### src/rtl/serial_arith_pkg.sv
// Shared types and limits for the bit-serial arithmetic blocks.
// Latency: n/a (declarations only).
// Backpressure: n/a (declarations only).
package serial_arith_pkg;

    // Sequencer states for the serial subtractor; encoding 2'b11 is unused.
    typedef enum logic [1:0] {
        IDLE = 2'd0,
        RUN  = 2'd1,
        DONE = 2'd2
    } sub_state_t;

    localparam int SUB_MAX_WIDTH = 32;

endpackage

### src/rtl/full_subtractor.sv
// One-bit full subtractor: diff = a - b - bin, bout = borrow out.
// Latency: combinational, zero cycles.
// Backpressure: none (pure function of its inputs).
// Ports: a, b, bin (inputs); diff, bout (outputs).
module full_subtractor (
    output logic diff,
    output logic bout,
    input  logic a,
    input  logic b,
    input  logic bin
);

    assign diff = a ^ b ^ bin;
    // Borrow when b beats a outright, or when they tie and a borrow is pending.
    assign bout = (~a & b) | (~(a ^ b) & bin);

endmodule

### src/rtl/serial_subtractor.sv
// Bit-serial d = a - b - bin, LSB first, through a single full_subtractor cell.
// Latency: WIDTH cycles from the accepting edge to done; one op per WIDTH+2 cycles.
// Backpressure: start is only sampled in IDLE; requests in RUN/DONE are dropped.
// Ports: clk, rst_n, start, a, b, bin (inputs); d, bout, ovf, busy, done (registered outputs).
module serial_subtractor
    import serial_arith_pkg::*;
#(
    parameter int WIDTH = 4
) (
    input  logic             clk,
    input  logic             rst_n,
    input  logic             start,
    input  logic [WIDTH-1:0] a,
    input  logic [WIDTH-1:0] b,
    input  logic             bin,
    output logic [WIDTH-1:0] d,
    output logic             bout,
    output logic             ovf,
    output logic             busy,
    output logic             done
);

    localparam int CNT_W = $clog2(WIDTH);
    localparam logic [CNT_W-1:0] CNT_LAST = CNT_W'(WIDTH - 1);

    if (WIDTH < 2 || WIDTH > SUB_MAX_WIDTH) begin : g_width_check
        $error("serial_subtractor: WIDTH out of range");
    end

    sub_state_t       state;
    logic [WIDTH-1:0] a_sr;
    logic [WIDTH-1:0] b_sr;
    // Holds the WIDTH-1 low difference bits; the MSB comes straight from the
    // cell on the final edge, so it never needs a flop of its own here.
    logic [WIDTH-2:0] res;
    logic [CNT_W-1:0] cnt;
    logic             br;
    logic             a_msb;
    logic             b_msb;

    logic             diff_bit;
    logic             br_nxt;

    full_subtractor u_cell (
        .diff (diff_bit),
        .bout (br_nxt),
        .a    (a_sr[0]),
        .b    (b_sr[0]),
        .bin  (br)
    );

    // Status flags decode straight from the state flop, so they stay registered.
    assign busy = (state == RUN);
    assign done = (state == DONE);

    always_ff @(posedge clk or negedge rst_n) begin
        if (!rst_n) begin
            state <= IDLE;
            a_sr  <= '0;
            b_sr  <= '0;
            res   <= '0;
            cnt   <= '0;
            br    <= 1'b0;
            a_msb <= 1'b0;
            b_msb <= 1'b0;
            d     <= '0;
            bout  <= 1'b0;
            ovf   <= 1'b0;
        end else begin
            case (state)
                RUN: begin
                    // New bit enters at the top; after WIDTH-1 shifts bit 0 holds diff_0.
                    res  <= (WIDTH-1)'({diff_bit, res} >> 1);
                    a_sr <= a_sr >> 1;
                    b_sr <= b_sr >> 1;
                    br   <= br_nxt;
                    cnt  <= cnt + 1'b1;
                    if (cnt == CNT_LAST) begin
                        d     <= {diff_bit, res};
                        bout  <= br_nxt;
                        ovf   <= (a_msb ^ b_msb) & (diff_bit ^ a_msb);
                        state <= DONE;
                    end
                end
                DONE: begin
                    state <= IDLE;
                end
                default: begin
                    // IDLE, and the unused encoding recovers through here.
                    if (start) begin
                        a_sr  <= a;
                        b_sr  <= b;
                        br    <= bin;
                        cnt   <= '0;
                        a_msb <= a[WIDTH-1];
                        b_msb <= b[WIDTH-1];
                        state <= RUN;
                    end else begin
                        state <= IDLE;
                    end
                end
            endcase
        end
    end

endmodule

### config.mk
export PLATFORM = asap7
export DESIGN_NAME = serial_subtractor
export DESIGN_NICKNAME = d
export VERILOG_FILES = /design/src/rtl/serial_arith_pkg.sv /design/src/rtl/full_subtractor.sv /design/src/rtl/serial_subtractor.sv
export SDC_FILE = /design/constraint.sdc
export NUM_CORES = 1
export LEC_CHECK = 0
export BUFFER_PORTS_ARGS = -buffer_cell BUFx2_ASAP7_75t_R
export CAP_MARGIN = 20
export CORE_ASPECT_RATIO = 1.5
export CORE_MARGIN = 1
export CORE_UTILIZATION = 26
export CORNER = WC
export DETAILED_ROUTE_END_ITERATION = 8
export PLACE_DENSITY_LB_ADDON = 0.12
export SLEW_MARGIN = 20
export SYNTH_ARGS = -nofsm -noshare
export SYNTH_HDL_FRONTEND = slang
export SYNTH_SLANG_ARGS = --single-unit
### constraint.sdc
# times in ps, capacitances in fF
create_clock -name clk -period 350 [get_ports clk]
set_input_delay 52.5 -clock clk [delete_from_list [all_inputs] [get_ports clk]]
set_output_delay 52.5 -clock clk [all_outputs]
set_load 3 [all_outputs]
After elaboration in Yosys (flattened, before gate mapping)
Cells that the tools add are included.
- flip-flop bits (word level): 24
- bits of input ports: 12
- $add $sub $neg: 1
- equality and inequality tests: 4
- mux-type cells: 11
- bitwise operators: 12
- reduce and logical (&&, ||, !) cells: 5
- operators with widths (kind ; number):
    case mux 4 bit (2 select lines) ; 2
    2-to-1 mux 4 bit ; 2
    case mux 2 bit (2 select lines) ; 2
    AND reduction 2 bit ; 3
    equality test 2 bit (second input constant) ; 2
    2-to-1 mux 2 bit ; 2
    inverter 1 bit ; 4
    XOR 1 bit ; 4
    bitwise AND 1 bit ; 3
    adder 2 x 1 -> 2 bit (second input constant) ; 1
    equality test 2 x 1 -> 1 bit (second input constant) ; 1
    2-to-1 mux 1 bit ; 2
    != test 2 x 1 -> 1 bit (second input constant) ; 1
    case mux 1 bit (2 select lines) ; 1
    nonzero test 2 bit ; 1
    OR reduction 2 bit ; 1
    OR 1 bit ; 1

Logic depth before layout (Yosys ltp)
Gate-level depths: netlist of the first run.
- depth after elaboration: 5
- mapped depth: 5

Modules after synthesis
From an unflattened synthesis of the first run, not the netlist that was laid out.
- cells, all modules: 114
- area total of the unflattened synthesis: 17.613 µm²
- modules (own cells, without submodules) (module ; instances ; cells an instance ; area each (µm²) ; sequential area each (µm²)):
    serial_subtractor ; 1 ; 111 ; 17.263 ; 9.098
    full_subtractor ; 1 ; 3 ; 0.350 ; 0.000

Worst setup path after synthesis of the first run
Ideal clock, no wire load.
- kind: reg2reg
- from: reg b_sr[0]
- to: reg ovf
- library setup time: 34.6 ps
- arrival time: 306.7 ps
- path slack: 8.7 ps
- cell stages (with the launch flop): 6
- period minus slack after synthesis: 341.3 ps
- cell sequence: DFFASRHQNx1 -> INVx1 -> FAx1 -> INVx1 -> AND3x1 -> OA31x2
- cells in the longest elaborated chain, start to end: 4
- ends and longest elaborated chain (what ; line ; RTL):
    start, declared ; serial_subtractor.sv:32 ; logic [WIDTH-1:0] b_sr;
    start signal, assigned ; serial_subtractor.sv:75 ; b_sr <= b_sr >> 1;
    XOR 1 bit (2 in a row) ; full_subtractor.sv:13 ; assign diff = a ^ b ^ bin;
    via diff_bit ; serial_subtractor.sv:41 ; logic diff_bit;
    XOR 1 bit ; serial_subtractor.sv:81 ; ovf <= (a_msb ^ b_msb) & (diff_bit ^ a_msb);
    bitwise AND 1 bit ; serial_subtractor.sv:81 ;
    end signal, assigned ; serial_subtractor.sv:81 ;
    end, declared ; serial_subtractor.sv:18 ; output logic ovf,
The timed path passes the listed nets, and every way through them passes these cells.
A chain may end at the register's enable or synchronous reset.

Final worst setup path of the first run
- from: reg br
- to: reg ovf
- cells in the longest elaborated chain, start to end: 3
- ends and longest elaborated chain (what ; line ; RTL):
    start, declared ; serial_subtractor.sv:37 ; logic br;
    start signal, assigned ; serial_subtractor.sv:76 ; br <= br_nxt;
    start signal, assigned ; serial_subtractor.sv:93 ; br <= bin;
    XOR 1 bit ; full_subtractor.sv:13 ;
    via diff_bit ; serial_subtractor.sv:41 ;
    XOR 1 bit ; serial_subtractor.sv:81 ;
    bitwise AND 1 bit ; serial_subtractor.sv:81 ;
The timed path passes the listed nets, and every way through them passes these cells.

==> results of run 1 <==
-- per-stage QoR --
step / cells / hold slack, ps / power (W)
after floorplan: 135 / 24.3 / 0.000256
after global placement: 224 / 84.9 / 0.000280
after detailed placement: 224 / 85.7 / 0.000282
after CTS: 237 / 13.5 / 0.000338
after global routing: 241 / 14.1 / 0.000359
final: 241 / 17.3 / 0.000343
-- logic make-up after synthesis --
group | after synthesis
compound gates | 35
buf+inv | 32
flops | 24
simple gates | 17
fa+ha+maj | 2
xor+xnor | 1
other cells | 1
-- path summary, 6_finish.rpt --
kind | to | slack (ps) | depth (start not counted)
max reg2reg | ovf | -9 | 5
min | b_sr[3] | 17 | 2
max | ovf | -9 | 5
min reg2reg | d[0] | 83 | 1
max in group asynchronous | res[0] | 290 | 2
min in group clk | state[0] | 18 | 3
-- flip-flops by register name, summed over array words and instances (netlist names) --
register,flops
a_sr,4
b_sr,4
d,4
res,3
cnt,2
state,2
a_msb,1
b_msb,1
bout,1
br,1
ovf,1
-- layout by cell type, fill, tap and decap left out, types with 4 or more instances in the layout --
cell and instances:
AND2x4 4, AND4x1 5, AO21x1 6, AO221x1 7
AOI21x1 6, BUFx2 30, BUFx6f 5, DFFASRHQNx1 24
INVx1 21, OA211x2 9, TIEHIx1 24
-- worst reg2reg max path: cells and delay by family, from the launching register on --
| kind | cells | stage delay [ps] |
|---|---|---|
| simple gates | 1 | 40 |
| flops | 1 | 105 |
| buf+inv | 2 | 71 |
| compound gates | 1 | 39 |
| fa+ha+maj | 1 | 78 |
-- power breakdown --
part	switching (W)	total, W	internal, W
registers	0.0000184	0.000122	0.000103
clock network	0.0000196	0.0000340	0.0000145
logic	0.0000938	0.000187	0.0000934
-- layout make-up --
cell class              count  area (um2)
inverters                  25        1.18
multi-input cells          57        6.91
repair buffers             35        2.96
fillers                   328        40.9
tie cells                  24        1.05
well taps                  72        2.10
clock buffers               4       0.394
flip-flops and latches     24        9.10
-- timing repair --
action                     in CTS  in global routing
pin swaps                       2                  5
setup endpoints to repair       4                 13
setup buffers                   8                  2
gates cloned                    0                  2
hold buffers                    1                  0
hold endpoints to repair       24                  0
resized for setup              19                  5
-- routing by layer --
| layer | GRT usage | share of wire |
|---|---|---|
| M7 | 0 | 0 |
| M6 | 0 | 0 |
| M5 | 0.0214 | 0.048 |
| M4 | 0.0113 | 0.056 |
| M3 | 0.0955 | 0.52 |
| M2 | 0.0896 | 0.37 |
==> results.md, run 1 <==
- Status: finished, violations left
- Failing checks: setup timing
- Startpoint types: flop
- M2 WL: 138 um
- Synth Flop Type: DFFASRHQNx1
- Maximum vdd drop: 2.05 mV
- Pre-CTS setup slack: -3.36 ps
- Crit path buffers/inverters: 2
- P_leak: 213 nW
- Setup crit end kind: flop
- Combinational family with the most area after synthesis: compound AO/OA/AOI/OAI gates
- Synth-to-Final Area Change: 36.1%
- XOR/XNOR Fraction of Synth Area: 0.00921
- Yosys top cell by area: DFFASRHQNx1
- Share of synthesized registers carrying an async set or reset: 1.00
- Final period util: 1.02
- Seq/Total Area, Yosys: 0.523
- All-Layer GR Usage: 0.0448
- Required @ worst endpoint: 400 ps
- Fin area: 23.7 um2
- Sink Count: 24
- CTS buffer count: 3
- Final hold violations: 0
- Hold Path Class: in2async
- Core Region: 64.6 um2
- Synth Area per Inst: 0.155 um2
- Diodes inserted: 0
- Synthesized area: 17.4 um2
- Setup WS post-layout: -8.61 ps
- Synth warn: 1
- Vias in the first global route: 1213
- CP max-delay cell: DFFASRHQNx1
- Total gr overflow: 0
- WL M3: 194 um
- Worst-path clk slew: 64 ps
- Average wire per cell in the routed design: 1.55 um
- Power Density: 14500 nW/um2
- Unrepaired setup endpoints after global routing: yes
- # DRC: 0
- Nets: 183
- Minimum clock period: 359 ps
- Max Fanout on Critical Path: 2
- Worst setup startpoint: br
- Hpwl dp: 257 um
- Die Y: 12.0 um
- Die X: 8.68 um
- Synth top area share: 0.523
- Gpl congestion: 0.501
- Compound-Gate Fraction of Synth Area: 0.247
- Final Max Slew Viols: 0
- Largest cells by area after synthesis: DFFASRHQNx1 52%, INVx1 6.0%, OA211x2 6.0%
- Yosys cell types: 28
- Post-synth top cells: 24 x DFFASRHQNx1, 24 x INVx1, 9 x OA211x2, 7 x AO221x1
- CTS tree: done
- Max-cap violations: 0
- PortBufs: 19
- H-tree depth: 1
- Initial cell density of the core: 0.270
- First-pass GRT wire length: 599 um
- Setup Skew: 6.71 ps
- Worst Path Arrival: 408 ps
- Vias/cell: 5.12
- DR iter-0 viols: 47
- Synthesized flop and latch total: 24
- Synthesized-area fraction occupied by adder cells: 0.0193
- Rows: 36
- Largest net degree at the start of global routing: 25
- Reg2reg start: br
- Setup total negative slack: -8.61 ps
- Die area: 104 um2
- CP Cell Sequence: INVx2, FAx1, BUFx2, AND3x1, OA31x2
- Setup violations, final: 1
- Slew margin rel.: 0.471
- Worst-margin pin slew: 169 ps
- Drt first pass iters: 2
- Post-DRT Antenna Nets: 0
- Bufs on Longest Clock Path: 2
- Routed WL: 373 um
- Fmax achieved: 2790 MHz
- Slowest cell delay on critical path: 105 ps
- Share of cells above drive strength 1: 0.385
- Cell Area, Placed: 21.6 um2
- Final core occ: 0.367
- Clock latency on the worst-skew pair: 74 ps
- Setup Crit Path Kind: reg2reg
- Simple-Gate Fraction of Synth Area: 0.0938
- Top delay family on crit path: flip-flops
- Io pins: 20
- WL M4: 21 um
- Via count: 1234
- Post-Syn Instances: 112
- Clk Tree Root Cell: BUFx2
Note: power is estimated with default switching activity, not from simulation.
==> run 2, diff against run 1 <==
--- a/config.mk
+++ b/config.mk
@@ -12,6 +12,7 @@
 export CORE_UTILIZATION = 26
 export CORNER = WC
 export DETAILED_ROUTE_END_ITERATION = 8
+export GPL_TIMING_DRIVEN = 0
 export PLACE_DENSITY_LB_ADDON = 0.12
 export SLEW_MARGIN = 20
 export SYNTH_ARGS = -nofsm -noshare
==> results.md, run 2 (same netlist as run 1, synthesis figures left out) <==
- Die area: 104 um2 (unchanged)
- Vias in the first global route: 1249 (+3.0%)
- Via count: 1282 (+3.9%)
- DR iter-0 viols: 37 (-21%)
- Setup Skew: 7.89 ps (+1.18 ps)
- Sequential power share: 0.329 (-0.026)
- # DRC: 0 (unchanged)
- Required @ worst endpoint: 402 ps (+3 ps)
- Initial cell density of the core: 0.270 (unchanged)
- Slew margin rel.: 0.482 (+0.0114)
- Sink Count: 24 (unchanged)
- Die X: 8.68 um (unchanged)
- Clock latency on the worst-skew pair: 75 ps (about the same)
- Gpl congestion: 0.477 (-4.7%)
- Diodes inserted: 0 (unchanged)
- Die Y: 12.0 um (unchanged)
- All-Layer GR Usage: 0.0465 (+0.00169)
- First-pass GRT wire length: 616 um (+2.8%)
- Setup WS post-layout: -14.0 ps (-5.39 ps)
- Unrepaired setup endpoints after global routing: yes
- Top flop regs: a_sr x4, b_sr x4, d x4
- Status: finished, violations left
- CTS tree: done
- Fmax achieved: 2750 MHz (-1.5%)
- Io pins: 20 (unchanged)
- Nets: 188 (+2.7%)
- Worst-path clk slew: 64 ps (about the same)
- PortBufs: 19 (unchanged)
- Pre-CTS setup slack: -51.0 ps (-47.7 ps)
- P_leak: 232 nW (+8.5%)
- Largest net degree at the start of global routing: 25 (unchanged)
- Hold Path Class: in2async
- Synth-to-Final Area Change: 40.6%
- Bufs on Longest Clock Path: 2 (unchanged)
- Average wire per cell in the routed design: 1.58 um (+2.2%)
- Final core occ: 0.379 (+0.0122)
- Most common cell after layout, fill and taps aside: BUFx2
- Startpoint types: flop
- Setup Crit Path Kind: reg2reg
- Worst Path Arrival: 416 ps (+8 ps)
- Fill cell count: 327 (-0.30%)
- Total gr overflow: 0 (unchanged)
- Most frequent cells in the layout: 29 x BUFx2, 24 x DFFASRHQNx1, 24 x TIEHIx1, 21 x INVx1, 9 x OA211x2
- Final hold violations: 0 (unchanged)
- Cell Count Post-Placement: 226 (+0.89%)
- Logic pwr share: 0.578 (+0.032)
- Minimum clock period: 364 ps (+5.39 ps)
- Final period util: 1.04 (+0.0154)
- Max-cap violations: 0 (unchanged)
- Core Region: 64.6 um2 (unchanged)
- Vias/cell: 5.21 (+1.8%)
- Switching share of power: 0.379 (-0.00529)
- Non-Filler Instances: 246 (+2.1%)
- CTS buffer count: 3 (unchanged)
- Cell count of the worst reg-to-reg path: 6 (+1)
- Clock share of power: 0.093 (-0.006)
- Setup violations, final: 3 (+2)
- Hpwl dp: 250 um (-2.4%)
- Hold WS: 13.6 ps (-3.75 ps)
- Max Fanout on Critical Path: 2 (unchanged)
- Power Density: 15200 nW/um2 (+4.6%)
- Drt first pass iters: 2 (unchanged)
- Worst-margin pin slew: 166 ps (-3.64 ps)
- Total power: 0.000371 W (+8.1%)
- Psw: 0.000140 W (+6.6%)
- Clk Tree Root Cell: BUFx2
- Maximum vdd drop: 2.61 mV (+27%)
- Post-DRT Antenna Nets: 0 (unchanged)
- Final Max Slew Viols: 0 (unchanged)
- Setup crit end kind: flop
- Rows: 36 (unchanged)
- Routed WL: 389 um (+4.3%)
- Internal: 0.000230 W (+9.0%)
- H-tree depth: 1 (unchanged)
- Share of cells above drive strength 1: 0.397 (+0.0119)
- Failing checks: setup timing
[run 2: cell type report]
| class | count | area, um2 | share of cell area |
|---|---|---|---|
| tie | 24 | 1.05 | 0.0429 |
| multi-input combinational | 57 | 6.90 | 0.282 |
| timing repair buffer | 34 | 2.97 | 0.122 |
| tap | 72 | 2.10 | 0.0858 |
| inverter | 25 | 1.24 | 0.0506 |
| sequential | 24 | 9.10 | 0.372 |
| clock buffer | 4 | 0.394 | 0.0161 |
| buffer | 6 | 0.729 | 0.0298 |
[run 2: timing repair]
item | CTS | global route
cloned | 0 | 2
endpoints found under the hold margin | 24 | 0
setup endpoints to repair | 5 | 19
setup buffers | 11 | 3
gates resized for setup | 25 | 6
hold buffers | 1 | 0
pin swaps | 1 | 3
[run 2: metrics by stage]
stage                     area, um2  setup TNS [ps]
after floorplan                18.4               0
final                          24.5           -20.9
after CTS                      24.0           -40.5
after detailed placement       21.9           -85.7
after global placement         21.9           -92.0
after global routing           24.5           -75.0
[run 2: final timing paths]
kind                       start  endpoint  slack [ps]
hold reg to reg             bout      bout          81
setup reg to reg              br       ovf         -14
hold / removal             rst_n   b_sr[3]          14
max in group asynchronous  rst_n  state[1]         293
min in group clk           start  state[0]          41
setup / recovery              br       ovf         -14
[run 2: critical path, stage by stage (launching register included)]
cell and delay [ps]:
DFFASRHQNx1 106, INVx2 25, FAx1 67, BUFx3 41, BUFx6f 25, AND3x1 39, OA31x2 39
[run 2: per-layer routing]
metal	vias up	global-route usage	routed length, um
M7	-	0	0
M6	0	0	0
M5	0	0.0166	15
M4	16	0.0109	20
M3	53	0.107	217
M2	731	0.0889	136
M1	482	-	-
[run 2: power groups by stage]
stage	logic [W]	registers (W)	clock network [W]
floorplan	0.000135	0.000121	0
global placement	0.000163	0.000123	0
detailed placement	0.000164	0.000124	0
CTS	0.000208	0.000122	0.0000349
global route	0.000226	0.000124	0.0000366
finish	0.000214	0.000122	0.0000346
==> run 3, diff against run 2 <==
--- a/config.mk
+++ b/config.mk
@@ -5,6 +5,7 @@
 export SDC_FILE = /design/constraint.sdc
 export NUM_CORES = 1
 export LEC_CHECK = 0
+export ABC_AREA = 1
 export BUFFER_PORTS_ARGS = -buffer_cell BUFx2_ASAP7_75t_R
 export CAP_MARGIN = 20
 export CORE_ASPECT_RATIO = 1.5
==> results.md, run 3 <==
- Post-DRT Antenna Nets: 0 (unchanged)
- Vias/cell: 4.71 (-9.7%)
- Slew margin rel.: 0.465 (-0.0177)
- Die X: 9.19 um (+5.9%)
- Post-synth top cells: 44 x OAI21x1, 33 x INVx1, 24 x DFFASRHQNx1, 11 x NAND2x1, 5 x NAND2x2
- Worst Path Arrival: 295 ps (-121 ps)
- Slowest cell delay on critical path: 104 ps (-2 ps)
- H-tree depth: 1 (unchanged)
- Seq/Total Area, Yosys: 0.451 (-0.0714)
- Minimum clock period: 348 ps (-16.5 ps)
- Synthesized flop and latch total: 24 (unchanged)
- Worst-margin pin slew: 171 ps (+5.66 ps)
- Share of synthesized registers carrying an async set or reset: 1.00 (unchanged)
- All-Layer GR Usage: 0.0407 (-0.00572)
- Synthesized-area fraction occupied by adder cells: 0.0166 (-0.00263)
- Cell with the most instances after synthesis: OAI21x1
- Routed WL: 369 um (-5.1%)
- Rows: 39 (+8.3%)
- Crit path buffers/inverters: 4 (+1)
- Bufs on Longest Clock Path: 2 (unchanged)
- Simple-Gate Fraction of Synth Area: 0.137 (+0.0436)
- Cell Count Post-Placement: 261 (+15%)
- Most frequent cells in the layout: 44 x OAI21x1, 33 x BUFx2, 30 x INVx1, 24 x DFFASRHQNx1, 24 x TIEHIx1
- Total gr overflow: 0 (unchanged)
- Power Density: 15900 nW/um2 (+5.1%)
- Unrepaired setup endpoints after global routing: yes
- CTS buffer count: 3 (unchanged)
- # DRC: 0 (unchanged)
- WL M4: 11 um (-45%)
- Drt first pass iters: 2 (unchanged)
- Cell Area, Placed: 24.9 um2 (+14%)
- Synth Area per Inst: 0.143 um2 (-8.0%)
- Diodes inserted: 0 (unchanged)
- Yosys top cell by area: DFFASRHQNx1
- CTS tree: done
- Synth top area share: 0.451 (-0.0714)
- GR Util M4: 0.00958 (-0.00135)
- Combinational family with the most area after synthesis: compound AO/OA/AOI/OAI gates
- Die area: 117 um2 (+13%)
- Final hold violations: 0 (unchanged)
- Setup Crit Path Kind: reg2out
- Status: complete, no violations
- Synth Flop Type: DFFASRHQNx1
- Max-cap violations: 0 (unchanged)
- WL M3: 197 um (-9.2%)
- Via count: 1341 (+4.6%)
- CP max-delay cell: DFFASRHQNx1
- Compound-Gate Fraction of Synth Area: 0.273 (+0.0263)
- M2 WL: 144 um (+5.9%)
- Share of cells above drive strength 1: 0.314 (-0.0825)
- Die Y: 12.8 um (+6.3%)
- Synth warn: 1 (unchanged)
- Synth-to-Final Area Change: 35.9%
- Clk Tree Root Cell: BUFx2
- Top delay family on crit path: flip-flops
- Required @ worst endpoint: 298 ps (-105 ps)
- Gr busiest metal: M3
- Final Max Slew Viols: 0 (unchanged)
- Hold Path Class: in2reg
- Average wire per cell in the routed design: 1.29 um (-18%)
- Startpoint types: flop
- Grt M3 use: 0.0893 (-0.0179)
- Most common cell after layout, fill and taps aside: OAI21x1
- XOR/XNOR Fraction of Synth Area: 0 (-0.00921)
- Maximum vdd drop: 2.79 mV (+6.9%)
- Setup violations, final: 0 (-3)
- Non-Filler Instances: 285 (+16%)
- Post-Syn Instances: 141 (+26%)
- Initial cell density of the core: 0.269 (-0.00101)
- Synthesized area: 20.2 um2 (+16%)
- Hpwl dp: 264 um (+5.4%)
- Largest net degree at the start of global routing: 25 (unchanged)
- DR iter-0 viols: 14 (-62%)
- M2 usage: 0.0823 (-0.00665)
- Sink Count: 24 (unchanged)
- Vias in the first global route: 1353 (+8.3%)
- Top flop regs: a_sr x4, b_sr x4, d x4
- Setup Skew: 8.15 ps (+0.262 ps)
- Final period util: 0.993 (-0.0470)
- Max Fanout on Critical Path: 3 (+1)
- Worst-path clk slew: 62 ps (-2 ps)
- First-pass GRT wire length: 616 um (unchanged)
- Clock latency on the worst-skew pair: 72 ps (-2 ps)
- CP Cell Sequence: BUFx12, INVx8, NAND2x2, INVx3, BUFx6f
- Core Region: 75.1 um2 (+16%)
- Gpl congestion: 0.481 (+0.82%)
- Setup crit end kind: output port
- Io pins: 20 (unchanged)
- Yosys cell types: 18 (-36%)
- Fmax achieved: 2880 MHz (+4.7%)
- P_leak: 254 nW (+9.7%)
- Hold WS: 11.2 ps (-2.41 ps)
- Fin area: 27.4 um2 (+12%)
- Total power: 0.000437 W (+18%)
- Nets: 222 (+18%)
- Largest cells by area after synthesis: DFFASRHQNx1 45%, OAI21x1 25%, INVx1 7.2%
- PortBufs: 19 (unchanged)
==> run 3: worst paths after layout <==
| check | from | endpoint | slack (ps) | cells past startpoint |
|---|---|---|---|---|
| max | state[0] | busy | 2 | 5 |
| min | start | state[0] | 11 | 3 |
| max reg2reg | b_sr[0] | ovf | 4 | 7 |
| min reg2reg | d[0] | d[0] | 79 | 1 |
| max in group asynchronous | rst_n | res[2] | 286 | 2 |
| min in group asynchronous | rst_n | d[3] | 22 | 2 |
==> run 3: layout make-up <==
cell class                      instances  area (um2)
Inverter                               35        1.71
Tie cell                               24        1.05
Timing Repair Buffer                   41        3.59
Sequential cell                        24        9.10
Buffer                                  4       0.671
Clock buffer                            3       0.219
Multi-Input combinational cell         76        8.81
Tap cell                               78        2.27
Fill cell                             402        47.6
==> run 3: through the flow <==
stage               TNS (ps)  utilization  setup slack (ps)
floorplan              -16.1            -             -15.5
global placement        -158        0.331             -71.3
detailed placement      -134        0.331             -62.8
CTS                    -19.5        0.350             -13.7
global route           -28.7        0.365             -9.73
finish                     0        0.365              2.47
==> run 3: per-layer routing <==
| metal | share of wire | vias up |
|---|---|---|
| M2 | 0.39 | 758 |
| M4 | 0.030 | 16 |
| M5 | 0.041 | 0 |
| M3 | 0.53 | 29 |
| M1 | - | 538 |
| M6 | 0 | 0 |
| M7 | 0 | - |
==> run 3: where the power goes <==
part | total [W] | internal, W | switching (W) | leakage [nW]
clock network | 0.0000253 | 0.00000698 | 0.0000183 | 2.83
registers | 0.000126 | 0.000108 | 0.0000173 | 55.4
logic | 0.000286 | 0.000130 | 0.000156 | 196
total | 0.000437 | 0.000245 | 0.000191 | 254
==> run 3: timing repair <==
action | 4_1_cts | 5_1_grt
cloned | 0 | 1
endpoints found under the hold margin | 11 | 0
setup buffers | 9 | 11
hold buffers | 1 | 0
setup endpoints to repair | 5 | 17
pin swaps | 4 | 4
resized for setup | 17 | 3
==> run 3: kinds of logic (layout without fill, tap and decap cells) <==
group           Yosys count  in the layout
compound gates           48             48
fa+ha+maj                 2              2
buf+inv                  40             83
flops                    24             24
other cells               1             24
simple gates             26             26
==> run 3: worst min-delay path: cells and delay by family <==
kind,cells,cell delay [ps]
buffers and inverters,1,29
AO/OA/AOI/OAI,2,35
